$ cat config.mk
export PLATFORM = ihp-sg13g2
export DESIGN_NAME = arb_mux_reg_flat
export DESIGN_NICKNAME = d
export VERILOG_FILES = /design/src/rtl/mux_pkg.sv /design/src/rtl/arb_mux_reg_if.sv /design/src/rtl/rr_grant.sv /design/src/rtl/arb_mux_reg.sv /design/src/flat_wrapper.sv
export SDC_FILE = /design/constraint.sdc
export NUM_CORES = 1
export LEC_CHECK = 0
export BUFFER_PORTS_ARGS = -buffer_cell sg13g2_buf_2
export CAP_MARGIN = 0
export CORE_MARGIN = 25
export CORE_UTILIZATION = 39
export CTS_CLUSTER_SIZE = 6
export DETAILED_ROUTE_END_ITERATION = 12
export GPL_TIMING_DRIVEN = 1
export HOLD_SLACK_MARGIN = 0.02
export PLACE_DENSITY = 0.82
export SYNTH_ARGS = -nofsm -noshare
export SYNTH_HDL_FRONTEND = slang
export SYNTH_SLANG_ARGS = --single-unit
$ cat constraint.sdc
create_clock -name clk -period 1 [get_ports clk]
set_input_delay 0.15 -clock clk [delete_from_list [all_inputs] [get_ports clk]]
set_output_delay 0.15 -clock clk [all_outputs]
set_load 0.005 [all_outputs]
$ cat src/rtl/mux_pkg.sv
// Shared definitions for the arbitrating mux family.
// Mode constants and select-width helper.
package mux_pkg;

   localparam int MODE_FIXED = 0;
   localparam int MODE_RR    = 1;

   function automatic int sel_width(input int n);
      return (n > 1) ? $clog2(n) : 1;
   endfunction

endpackage

$ cat src/rtl/arb_mux_reg_if.sv
// Handshake bundle for arb_mux_reg.
// master drives the sources and sink-ready; slave is the mux.
interface arb_mux_reg_if
   import mux_pkg::*;
#(
   parameter int WIDTH = 32,
   parameter int N_IN  = 4
);

   localparam int SEL_W = sel_width(N_IN);

   logic [N_IN*WIDTH-1:0] in_data;
   logic [N_IN-1:0]       in_valid;
   logic [N_IN-1:0]       in_ready;
   logic [WIDTH-1:0]      out_data;
   logic                  out_valid;
   logic                  out_ready;
   logic [SEL_W-1:0]      out_sel;

   modport master (
      output in_data,
      output in_valid,
      output out_ready,
      input  in_ready,
      input  out_data,
      input  out_valid,
      input  out_sel
   );

   modport slave (
      input  in_data,
      input  in_valid,
      input  out_ready,
      output in_ready,
      output out_data,
      output out_valid,
      output out_sel
   );

endinterface

$ cat src/rtl/rr_grant.sv
// One-hot grant plus encoded index from a request vector.
// Round-robin search starts at ptr; fixed mode starts at 0.
module rr_grant
   import mux_pkg::*;
#(
   parameter int N_IN = 4,
   parameter int MODE = MODE_FIXED,
   localparam int SEL_W = sel_width(N_IN)
) (
   input  logic [N_IN-1:0]  req,
   input  logic [SEL_W-1:0] ptr,
   output logic [N_IN-1:0]  grant,
   output logic [SEL_W-1:0] idx
);

   logic [2*N_IN-1:0] mask;
   logic [2*N_IN-1:0] hit;
   logic              found;
   int                base;

   // Lower copy masked below ptr, upper copy open: wraps the search.
   always_comb begin
      mask = '1;
      base = (MODE == MODE_RR) ? int'(ptr) : 0;
      for (int j = 0; j < N_IN; j++)
         mask[j] = (j >= base);
      hit = {req, req} & mask;
   end

   always_comb begin
      grant = '0;
      idx   = '0;
      found = 1'b0;
      for (int j = 0; j < 2*N_IN; j++) begin
         if (hit[j] && !found) begin
            found             = 1'b1;
            grant[j % N_IN]   = 1'b1;
            idx               = SEL_W'(j % N_IN);
         end
      end
   end

endmodule

$ cat src/rtl/arb_mux_reg.sv
// N-input arbitrating mux with a one-entry registered output.
// Fixed-priority or round-robin grant; reload on drain, no bubble.
module arb_mux_reg
   import mux_pkg::*;
#(
   parameter int WIDTH = 32,
   parameter int N_IN  = 4,
   parameter int MODE  = MODE_FIXED
) (
   input logic         clk,
   input logic         rst_n,
   arb_mux_reg_if.slave bus
);

   localparam int SEL_W = sel_width(N_IN);

   logic [N_IN-1:0]  req;
   logic [N_IN-1:0]  grant;
   logic [SEL_W-1:0] gidx;
   logic [SEL_W-1:0] rr_ptr;
   logic             load;
   logic             take;
   logic [WIDTH-1:0] mux_data;
   logic [WIDTH-1:0] data_q;
   logic [SEL_W-1:0] sel_q;
   logic             valid_q;

   // Grant is forced off while reset is held.
   assign req = rst_n ? bus.in_valid : '0;

   rr_grant #(
      .N_IN (N_IN),
      .MODE (MODE)
   ) u_grant (
      .req   (req),
      .ptr   (rr_ptr),
      .grant (grant),
      .idx   (gidx)
   );

   assign load        = !valid_q || bus.out_ready;
   assign bus.in_ready = grant & {N_IN{load}};
   assign take        = |bus.in_ready;

   always_comb begin
      mux_data = '0;
      for (int i = 0; i < N_IN; i++)
         mux_data |= bus.in_data[i*WIDTH +: WIDTH] & {WIDTH{grant[i]}};
   end

   always_ff @(posedge clk or negedge rst_n) begin
      if (!rst_n) begin
         valid_q <= 1'b0;
         data_q  <= '0;
         sel_q   <= '0;
      end else if (take) begin
         valid_q <= 1'b1;
         data_q  <= mux_data;
         sel_q   <= gidx;
      end else if (bus.out_ready) begin
         valid_q <= 1'b0;
      end
   end

   always_ff @(posedge clk or negedge rst_n) begin
      if (!rst_n) begin
         rr_ptr <= '0;
      end else if (take && MODE == MODE_RR) begin
         if (int'(gidx) == N_IN - 1)
            rr_ptr <= '0;
         else
            rr_ptr <= gidx + SEL_W'(1);
      end
   end

   assign bus.out_data  = data_q;
   assign bus.out_valid = valid_q;
   assign bus.out_sel   = sel_q;

endmodule
$ cat src/flat_wrapper.sv
// flat-port wrapper written by rule: the top's interface ports become plain ports
module arb_mux_reg_flat import mux_pkg::*;
#(
   parameter int WIDTH = 32,
   parameter int N_IN  = 4,
   parameter int MODE  = MODE_FIXED
)
  (clk, rst_n, bus_in_data, bus_in_valid, bus_out_ready, bus_in_ready, bus_out_data, bus_out_valid, bus_out_sel);
  arb_mux_reg_if #(.WIDTH(WIDTH), .N_IN(N_IN)) bus_i ();
  input logic clk;
  input logic rst_n;
  input wire logic [$bits(bus_i.in_data)-1:0] bus_in_data;
  input wire logic [$bits(bus_i.in_valid)-1:0] bus_in_valid;
  input wire logic [$bits(bus_i.out_ready)-1:0] bus_out_ready;
  output wire logic [$bits(bus_i.in_ready)-1:0] bus_in_ready;
  output wire logic [$bits(bus_i.out_data)-1:0] bus_out_data;
  output wire logic [$bits(bus_i.out_valid)-1:0] bus_out_valid;
  output wire logic [$bits(bus_i.out_sel)-1:0] bus_out_sel;
  assign bus_i.in_data = bus_in_data;
  assign bus_i.in_valid = bus_in_valid;
  assign bus_i.out_ready = bus_out_ready;
  assign bus_in_ready = bus_i.in_ready;
  assign bus_out_data = bus_i.out_data;
  assign bus_out_valid = bus_i.out_valid;
  assign bus_out_sel = bus_i.out_sel;
  arb_mux_reg #(.WIDTH(WIDTH), .N_IN(N_IN), .MODE(MODE)) u_core (.clk(clk), .rst_n(rst_n), .bus(bus_i));
endmodule
; Yosys cells after proc, flatten, opt, wreduce, memory -nomap -nowiden
; Cells that the tools add are included.
[classes]
n_mux = 24
n_bitwise = 8
n_reduce_logical = 18
[ops]
columns = operator, count
row1 = $and A32 B32 Y32, 4
row2 = $or A32 B32 Y32, 3
row3 = $mux W1, 17
row4 = $mux W2, 6
row5 = $logic_not A1 Y1, 8
row6 = $logic_and A1 B1 Y1, 7
row7 = $and A4 B4 Y4, 1
row8 = $mux W4, 1
row9 = $reduce_or A4 Y1, 1
row10 = $reduce_bool A2 Y1, 1
row11 = $logic_or A1 B1 Y1, 1
[totals]
register_bits = 35
in_bits = 135
output_inout_bits = 39
wordCells = 53

; Longest topological paths before layout
; Gate-level depths: netlist of run 1.
[depth]
depth_word = 26
ltp_mapped = 7
mapped_depth_nobuf = 4

; Hierarchy
; From an unflattened synthesis of run 1, not the netlist that was laid out.
[hier_totals]
cells_unflattened = 208
area_unflattened_um2 = 3709.8
[by_module_without_submodules]
columns = mod, instances, cells_each, area_per_inst_um2, seq_area_each_um2
row1 = arb_mux_reg, 1, 198, 3613.7, 1714.6
row2 = rr_grant, 1, 10, 96.2, 0.0

; Worst setup path after synthesis of run 1
; Ideal clock, no wire load.
[synth_timing]
path_type = input-to-reg
start = in bus_in_valid[0]
end = reg u_core.data_q[17] (netlist: u_core.bus.out_data[17])
setup_ns = 0.129
arrival_ns = 0.830
required_ns = 0.871
slack_ns = 0.042
stages = 6
path_buffers = 2
cell_sequence = buf_16 nand2b_2 nor3_2 buf_8 a221oi_1 a22oi_1
[synth_via]
elab_chain_cells = 25
elab_cells_between_ends = 38
cone_classes = mux: 15 / bitwise: 8 / reduce/logical: 15
[synth_rtl]
columns = item, line
row1 = start: declaration, flat_wrapper.sv:13  ; input wire logic [$bits(bus_i.in_valid)-1:0] bus_in_valid;
row2 = $mux W4 (*), arb_mux_reg.sv:29  ; assign req = rst_n ? bus.in_valid : '0;
row3 = $mux W1, rr_grant.sv:35  ; if (hit[j] && !found) begin
row4 = $logic_not A1 Y1, rr_grant.sv:35
row5 = $logic_and A1 B1 Y1, rr_grant.sv:35
row6 = $mux W1, rr_grant.sv:35
row7 = $logic_not A1 Y1, rr_grant.sv:35
row8 = $logic_and A1 B1 Y1, rr_grant.sv:35
row9 = $mux W1, rr_grant.sv:35
row10 = [9 not listed], --
row11 = $logic_not A1 Y1, rr_grant.sv:35
row12 = $logic_and A1 B1 Y1, rr_grant.sv:35
row13 = $mux W1, rr_grant.sv:35
row14 = $logic_not A1 Y1, rr_grant.sv:35
row15 = $logic_and A1 B1 Y1, rr_grant.sv:35
row16 = $mux W1, rr_grant.sv:35
row17 = $and A4 B4 Y4 / $and A32 B32 Y32 (equally long branches), "arb_mux_reg.sv:42, arb_mux_reg.sv:48"
row18 = $reduce_or A4 Y1 / $or A32 B32 Y32 (equally long branches), "arb_mux_reg.sv:43, arb_mux_reg.sv:48"
row19 = end signal: assignment, arb_mux_reg.sv:58  ; data_q <= mux_data;
row20 = end: declaration, arb_mux_reg.sv:24  ; logic [WIDTH-1:0] data_q;
; Mark *: on every way between the ends. The rest lies on a longest branch, timed or not.
; A chain may end at the register's enable or synchronous reset.

; Final worst setup path of run 1
[layout_timing]
start = reg u_core.valid_q (netlist: u_core.bus.out_valid)
end = out bus_in_ready[2]
[layout_via]
elab_chain_cells = 3
[layout_rtl]
columns = item, line
row1 = start: declaration, arb_mux_reg.sv:26  ; logic valid_q;
row2 = start signal: assignment, arb_mux_reg.sv:53  ; valid_q <= 1'b0;
row3 = start signal: assignment, arb_mux_reg.sv:57  ; valid_q <= 1'b1;
row4 = start signal: assignment, arb_mux_reg.sv:61  ; valid_q <= 1'b0;
row5 = $logic_not A1 Y1, arb_mux_reg.sv:41  ; assign load = !valid_q || bus.out_ready;
row6 = $logic_or A1 B1 Y1, arb_mux_reg.sv:41
row7 = $and A4 B4 Y4, arb_mux_reg.sv:42  ; assign bus.in_ready = grant & {N_IN{load}};
row8 = end: declaration, flat_wrapper.sv:15  ; output wire logic [$bits(bus_i.in_ready)-1:0] bus_in_ready;
; Every way passes these cells.

==> metrics.cfg, run 1 <==
[global_route]
grt_use_total=0.0839
antenna_found_initial=0
grt_pass1_wl_um=20200
use_metal2=0.226
grt-ovfl-total=0
metal3_usage=0.122
busiest_layer=Metal2
grt_max_degree=9
grt_use_metal4=0
grt_pass1_vias=2721

[run]
drv_cap=0

[sta]
period_needed_ns=0.962
fmax_ghz=1.04
fin_worst_skew_ns=0.00428
hold_viol_final=0
drv_fanout=0
period_share=0.962
setup_violations=0
whs_ns=0.120
relSlewSlack=0.914
finalWorstSetupSlack_ns=0.0385
finalSetupTns_ns=0
drv_slew=0
tightest_slew_ns=0.216
rsz0062_at_grt=true

[critical_path]
end_kind=primary output
path_class=flip-flop to primary output
crit_slowest_cell=dfrbpq_2
required_ns=0.85
worstPathArrival_ns=0.81
critPathMaxStageDelay_ns=0.19
critPathMaxFanout=4
startpoint_type=flip-flop
crit_chain=nand2b_1 > buf_2 > buf_2 > and3_1 > buf_2
path_common_cell=buf_2

[drt]
drtPass1Iterations=4
vias=2720
wl_metal4_um=441
routed_wirelength_um=14500
wl_per_cell_um=30.8
drt-initial-drc-count=258
ant_nets=0
viasPerCell=5.76
wl_metal2_um=8140
wl_metal3_um=5930
drc=0

[floorplanning]
rows=26
core_area_mm2=0.00986
io_pins=174
dieArea_mm2=0.0228
die_x_um=151
n_tap_cell=0
initial_utilization=0.403
die_h_um=151

[finish]
ff_latch_area_mm2=0.00172
multi_input_area_mm2=0.00182
antenna_cells=0
fillers=524
final_cell_area_mm2=0.00628
area_growth_syn_to_layout_pct=58.1
drive_gt1_frac=0.498
nNetsFinal=604

[clocking]
path_clk_slew_ns=0.04
htree_levels=3
cts_tree=done
holdBufCountCts=0
cts_made_buffers=9
numClockSinks=35
clockBufferDepth=2
clk_latency_ns=0.22
cts-root-buf=buf_4

[placement]
hpwl_um=12400
place.gp.congestion=0.576
place_area_mm2=0.00591
portBuffers=173
dp_slack_ns=-0.0727

[pwr]
p_leak_nw=273
pwr_density_cell_mw_per_mm2=598
ir_worst_vdd_v=0.00792
power_w=0.00375

[logic_synthesis]
yosysWarnings=1
synth.avg_cell_area_um2=16.3
syn-num-nets=379
syn_inst=244
synth_seq_cells=35
netlist_area_mm2=0.00397
ys_seq_area_frac=0.432
synthDistinctLibCells=21

[worst_hold_path]
min_path_type=input port to flip-flop

[run_status]
status=complete, no violations

==> area by class of cell <==
| class | instances | area share |
|---|---|---|
| clock buffer | 9 | 0.0208 |
| timing repair buffer | 238 | 0.382 |
| multi-input combinational | 151 | 0.290 |
| inverter | 34 | 0.0295 |
| sequential | 35 | 0.273 |
| clock inverter | 5 | 0.00433 |
==> kinds of logic (layout without fill, tap and decap cells) <==
| group | count (synthesis) | count (layout) | synth area share |
|---|---|---|---|
| buffers and inverters | 58 | 286 | 0.132 |
| DFF | 35 | 35 | 0.432 |
| AOI/OAI and AO/OA | 99 | 99 | 0.285 |
| and+or+nand+nor | 52 | 52 | 0.152 |
==> registers in the layout, summed over array words and instances (netlist names) <==
register / flops
u_core.bus.out_sel: 2
u_core.bus.out_valid: 1
u_core.bus.out_data: 32
==> metrics by stage <==
stage / utilization / instances
after CTS: 0.618 / 470
after global routing: 0.637 / 472
after detailed placement: 0.600 / 454
final: 0.637 / 472
after global placement: 0.600 / 454
after floorplan: - / 244
==> layer usage <==
metal	share of wire	vias to the layer above
Metal5	0	-
Metal4	0.030	0
Metal3	0.41	86
Metal2	0.56	1225
Metal1	-	1409
==> cells in the mapped netlist <==
library cell  number  share of area
a22oi_1           33          0.090
nor3_2             1         0.0041
buf_2              6          0.014
nor2_2             1         0.0027
buf_16             1          0.011
and4_1             1         0.0037
and3_1            33           0.11
nor2_1             3         0.0055
inv_1             34          0.047
o21ai_1            2         0.0046
buf_8              7          0.042
nand3_1            1         0.0023
nand2_1            5         0.0091
buf_1             10          0.018
dfrbpq_1          35           0.43
a21oi_1           32          0.073
and2_1             2         0.0046
a221oi_1          32           0.12
nand2b_2           1         0.0037
nand2b_1           3         0.0069
or4_1              1         0.0037
==> cell usage in the layout, fill, tap and decap left out, drive strengths merged, types with 2 or more instances in the layout <==
cell and n:
nand2b 4, a22oi 33, dfrbpq 35, and2 2
inv 39, a221oi 32, nor2 4, buf 247
nand2 5, and3 33, a21oi 32, o21ai 2
==> final timing paths <==
path,slack [ns],to,cells past startpoint,startpoint
max,0.04,bus_in_ready[2],5,u_core.bus.out_valid$_DFFE_PN0P_
min,0.12,u_core.bus.out_data[8]$_DFFE_PN0P_,3,bus_in_data[72]
max reg2reg,0.05,u_core.bus.out_data[7]$_DFFE_PN0P_,8,u_core.bus.out_valid$_DFFE_PN0P_
min reg2reg,0.30,u_core.bus.out_data[1]$_DFFE_PN0P_,2,u_core.bus.out_data[1]$_DFFE_PN0P_
max in group asynchronous,0.40,u_core.bus.out_data[7]$_DFFE_PN0P_,3,rst_n
min in group asynchronous,0.31,u_core.bus.out_valid$_DFFE_PN0P_,2,rst_n
==> repair_timing <==
item,4_1_cts,5_1_grt
resized for setup,1,27
setup endpoints to repair,2,34
pin swaps,1,3
setup buffers,2,2
==> critical path: cells and delay by family (launching register included) <==
kind	cells	cell delay, ns
flip-flops	1	0.19
buffers and inverters	3	0.25
AND/OR/NAND/NOR	2	0.16
==> report_power, final <==
part / internal (W) / switching, W / total, W
Combinational: 0.000485 / 0.000384 / 0.000869
Clock: 0.000344 / 0.000345 / 0.000689
Sequential: 0.00213 / 0.0000688 / 0.00220
Total: 0.00296 / 0.000798 / 0.00375
No activity file was read; power rests on OpenSTA's default activity.
==> inputs of run 2 (changes only) <==
- REMOVE_ABC_BUFFERS: not set -> 1
==> metrics.cfg, run 2 (same netlist as run 1, synthesis figures left out) <==
[global_route]
grt_use_total=0.0864
grt_pass1_wl_um=21100
grt_max_degree=9
grt-ovfl-total=0
antenna_found_initial=0
grt_pass1_vias=2915

[critical_path]
critPathMaxFanout=4
crit_chain=nand2b_1 > buf_2 > and2_1 > and2_1 > buf_2
end_kind=primary output
critPathMaxStageDelay_ns=0.19
worstPathArrival_ns=0.83
path_class=flip-flop to primary output
crit_slowest_cell=dfrbpq_1
startpoint_type=flip-flop
required_ns=0.85
reg2reg_slack_ns=0.11

[floorplanning]
io_pins=174
n_tap_cell=0
initial_utilization=0.403
core_area_mm2=0.00986
die_x_um=151
dieArea_mm2=0.0228
die_h_um=151
rows=26

[sta]
hold_viol_final=0
setup_violations=0
drv_fanout=0
period_share=0.977
rsz0062_at_grt=true
fmax_ghz=1.02
relSlewSlack=0.903
period_needed_ns=0.977
finalSetupTns_ns=0
tightest_slew_ns=0.244
drv_slew=0
fin_worst_skew_ns=0.00529

[clocking]
path_clk_slew_ns=0.04
clk_latency_ns=0.22
htree_levels=3
clockBufferDepth=2
numClockSinks=35
cts_tree=done
holdBufCountCts=0
cts-root-buf=buf_4
cts_made_buffers=9

[pwr]
seq_power_share=0.591
p_leak_nw=276
ir_worst_vdd_v=0.00620
pwr_density_cell_mw_per_mm2=605
p_switching_w=0.000775
p_comb_frac=0.227
p_clk_frac=0.182
p_int_w=0.00294
swShare=0.209

[placement]
portBuffers=173
place_area_mm2=0.00594
hpwl_um=12900
place.gp.congestion=0.583

[finish]
layout_commonest_cell=buf_2
utilization=0.623
largest_register_ffs=32
antenna_cells=0
drive_gt1_frac=0.458
final_cell_mix=188 x buf_2, 39 x inv_1, 36 x buf_1
nNetsFinal=608
final_cell_area_mm2=0.00614
area_growth_syn_to_layout_pct=54.5

[drt]
ant_nets=0
routed_wirelength_um=14700
viasPerCell=5.78
drc=0
vias=2751
drtPass1Iterations=4
drt-initial-drc-count=242
wl_per_cell_um=31.0

[worst_hold_path]
min_path_type=input port to flip-flop

[run]
drv_cap=0

[run_status]
status=complete, no violations

-- run 2: cell types whose count changed in the layout (fill, tap and decap cells not counted), moves of 2 or more --
cell | previous run | this run
a21oi_1 | 17 | 32
a21oi_2 | 15 | 0
buf_1 | 32 | 36
buf_8 | 17 | 13
buf_2 | 185 | 188
buf_4 | 12 | 14
-- run 2: layer usage --
layer | global-route usage | wire length, um
Metal2 | 0.226 | 7550
Metal3 | 0.129 | 6380
Metal4 | 0.00165 | 802
Metal5 | 0 | 0
-- run 2: worst paths after layout --
path	start	end	cells past startpoint
max	u_core.bus.out_valid$_DFFE_PN0P_	bus_in_ready[0]	5
min	bus_in_data[124]	u_core.bus.out_data[28]$_DFFE_PN0P_	3
max reg2reg	u_core.bus.out_valid$_DFFE_PN0P_	u_core.bus.out_data[14]$_DFFE_PN0P_	7
min reg2reg	u_core.bus.out_sel[0]$_DFFE_PN0P_	u_core.bus.out_sel[0]$_DFFE_PN0P_	2
max in group asynchronous	rst_n	u_core.bus.out_data[31]$_DFFE_PN0P_	4
min in group asynchronous	rst_n	u_core.bus.out_data[4]$_DFFE_PN0P_	2
-- run 2: cell type report --
class | instances | area (um2)
sequential | 35 | 1710
clock inverter | 5 | 27.2
timing repair buffer | 242 | 2350
inverter | 34 | 185
fill | 539 | 3720
clock buffer | 9 | 131
multi-input combinational | 151 | 1730
-- run 2: per-stage QoR --
stage | total power (W) | hold slack, ns | worst slack (ns) | instances
6_report | 0.00372 | 0.131 | 0.0234 | 476
5_1_grt | 0.00392 | 0.119 | -0.0547 | 476
4_1_cts | 0.00375 | 0.118 | 0.00339 | 474
3_5_place_dp | 0.00306 | 0.283 | -0.158 | 458
3_3_place_gp | 0.00302 | 0.276 | -0.0566 | 457
2_1_floorplan | 0.00246 | 0.247 | -0.926 | 220
-- run 2: power by group through the flow --
stage	Combinational [W]	Clock, W	Sequential (W)
after floorplan	0.000251	0	0.00221
after global placement	0.000812	0	0.00221
after detailed placement	0.000844	0	0.00222
after CTS	0.000849	0.000700	0.00220
after global routing	0.000937	0.000769	0.00221
final	0.000845	0.000674	0.00220
-- run 2: critical path: cells and delay by family (launching register included) --
family / cells / cell delay [ns]
buffers and inverters: 2 / 0.18
and+or+nand+nor: 3 / 0.25
DFF: 1 / 0.19
-- run 2: what timing repair did --
item	CTS	global route
setup buffers	2	2
setup endpoints to repair	2	9
gates resized for setup	1	2
pin swaps	0	2
==> inputs of run 3 (changes only) <==
--- a/config.mk
+++ b/config.mk
@@ -13,5 +13,5 @@
 export DETAILED_ROUTE_END_ITERATION = 12
 export GPL_TIMING_DRIVEN = 1
-export HOLD_SLACK_MARGIN = 0.02
+export HOLD_SLACK_MARGIN = 0.1
 export PLACE_DENSITY = 0.82
 export REMOVE_ABC_BUFFERS = 1
==> constraint.sdc (replaced) <==
create_clock -name clk -period 1 [get_ports clk]
set_input_delay 0.15 -clock clk [delete_from_list [all_inputs] [get_ports clk]]
set_output_delay 0.15 -clock clk [all_outputs]
set_load 0.02 [all_outputs]
==> metrics.cfg, run 3 (same netlist as run 1, synthesis figures left out) <==
[critical_path]
crit_chain=nand2b_1 > buf_2 > and2_1 > and2_1 > buf_8
path_common_cell=and2_1
end_kind=primary output
worst-path-stages=5
required_ns=0.85
critPathTopFamily=simple AND/OR/NAND/NOR gates
critPathMaxFanout=5
startpoint_type=flip-flop
worstPathArrival_ns=0.87
path_buf_inv=2
critPathMaxStageDelay_ns=0.19
crit_slowest_cell=dfrbpq_2
path_class=flip-flop to primary output
ff2ff_path_depth=7

[sta]
period_needed_ns=1.02
rsz0062_at_grt=true
hold_viol_final=0
finalWorstSetupSlack_ns=-0.0178
drv_fanout=0
relSlewSlack=0.901
setup_violations=2
period_share=1.02
fin_worst_skew_ns=0.00782
fmax_ghz=0.983
tightest_slew_ns=0.249
drv_slew=0

[drt]
vias=2778
drtPass1Iterations=4
drt-initial-drc-count=168
wl_metal3_um=6410
viasPerCell=5.87
wl_metal4_um=618
drc=0
routed_wirelength_um=14700
wl_per_cell_um=31.1
ant_nets=0
wl_metal2_um=7680

[floorplanning]
rows=26
n_tap_cell=0
io_pins=174
dieArea_mm2=0.0228
die_h_um=151
core_area_mm2=0.00986
die_x_um=151
initial_utilization=0.403

[placement]
place.gp.congestion=0.586
portBuffers=173
place_inst=450
place_area_mm2=0.00585
dp_slack_ns=-0.202
hpwl_um=12400

[run_status]
violations=setup timing
status=complete, but fails checks

[global_route]
grt-ovfl-total=0
grt_use_total=0.0826
busiest_layer=Metal2
antenna_found_initial=0
grt_pass1_vias=2810
metal3_usage=0.129
grt_max_degree=9
use_metal2=0.208
grt_pass1_wl_um=20200
grt_use_metal4=0.00226

[finish]
nNetsFinal=605
fillers=528
layout_commonest_cell=buf_2
final_cell_mix=186 x buf_2, 39 x inv_1, 34 x dfrbpq_1
instances_no_fill=473
final_cell_area_mm2=0.00635
area_growth_syn_to_layout_pct=59.8
antenna_cells=0
drive_gt1_frac=0.512
largest_register_ffs=32

[clocking]
holdBufCountCts=0
cts-root-buf=buf_4
cts_made_buffers=9
clk_latency_ns=0.22
cts_tree=done
htree_levels=3
numClockSinks=35
clockBufferDepth=2
path_clk_slew_ns=0.05

[pwr]
seq_power_share=0.563
p_clk_frac=0.175
swShare=0.238
pwr_density_cell_mw_per_mm2=615
p_leak_nw=269
p_switching_w=0.000931
ir_worst_vdd_v=0.00997
p_comb_frac=0.262
p_int_w=0.00297

[worst_hold_path]
hold_depth=3
min_path_type=input port to flip-flop

[run]
drv_cap=0

## run 3: final cells by class
class,count,area [um2],area share
clock buffers,9,131,0.0206
repair buffers,239,2430,0.384
flip-flops and latches,35,1720,0.270
inverters,34,185,0.0292
clock inverters,5,27.2,0.00429
multi-input cells,151,1850,0.292
## run 3: through the flow
step | total power (W) | utilization | TNS, ns | hold WS, ns
after floorplan | 0.00259 | - | -32.18 | 0.247
after global placement | 0.00313 | 0.593 | -0.547 | 0.274
after detailed placement | 0.00316 | 0.594 | -2.33 | 0.282
after CTS | 0.00385 | 0.617 | -0.0468 | 0.123
after global routing | 0.00408 | 0.644 | -0.685 | 0.116
final | 0.00391 | 0.644 | -0.0233 | 0.122
## run 3: worst min-delay path, stage by stage
cell	delay, ns
buf_2	0.06
a21oi_2	0.05
a22oi_1	0.04
## run 3: timing repair
item                                    in CTS  in global routing
pin swaps                                    2                  2
gates cloned                                 0                  0
endpoints found under the setup margin       9                 22
gates resized for setup                      4                 35
setup buffers                                5                  4
## run 3: worst paths after layout
path	from	to	slack [ns]
setup reg to reg	u_core.bus.out_valid$_DFFE_PN0P_	u_core.bus.out_data[6]$_DFFE_PN0P_	0.02
setup / recovery	u_core.bus.out_valid$_DFFE_PN0P_	bus_in_ready[0]	-0.02
max in group asynchronous	rst_n	u_core.bus.out_data[3]$_DFFE_PN0P_	0.24
hold reg to reg	u_core.bus.out_sel[0]$_DFFE_PN0P_	u_core.bus.out_sel[0]$_DFFE_PN0P_	0.29
hold / removal	bus_in_data[88]	u_core.bus.out_data[24]$_DFFE_PN0P_	0.12
min in group asynchronous	rst_n	u_core.bus.out_data[22]$_DFFE_PN0P_	0.32
## run 3: layer usage
layer	vias to the layer above	part of all wire
Metal1	1407	-
Metal2	1271	0.52
Metal3	100	0.44
Metal4	0	0.042
Metal5	-	0
## run 3: power groups by stage
stage | logic (W) | clock network, W | registers, W
floorplan | 0.000253 | 0 | 0.00234
global placement | 0.000924 | 0 | 0.00221
detailed placement | 0.000951 | 0 | 0.00221
CTS | 0.000963 | 0.000695 | 0.00220
global route | 0.00111 | 0.000760 | 0.00221
finish | 0.00102 | 0.000683 | 0.00220
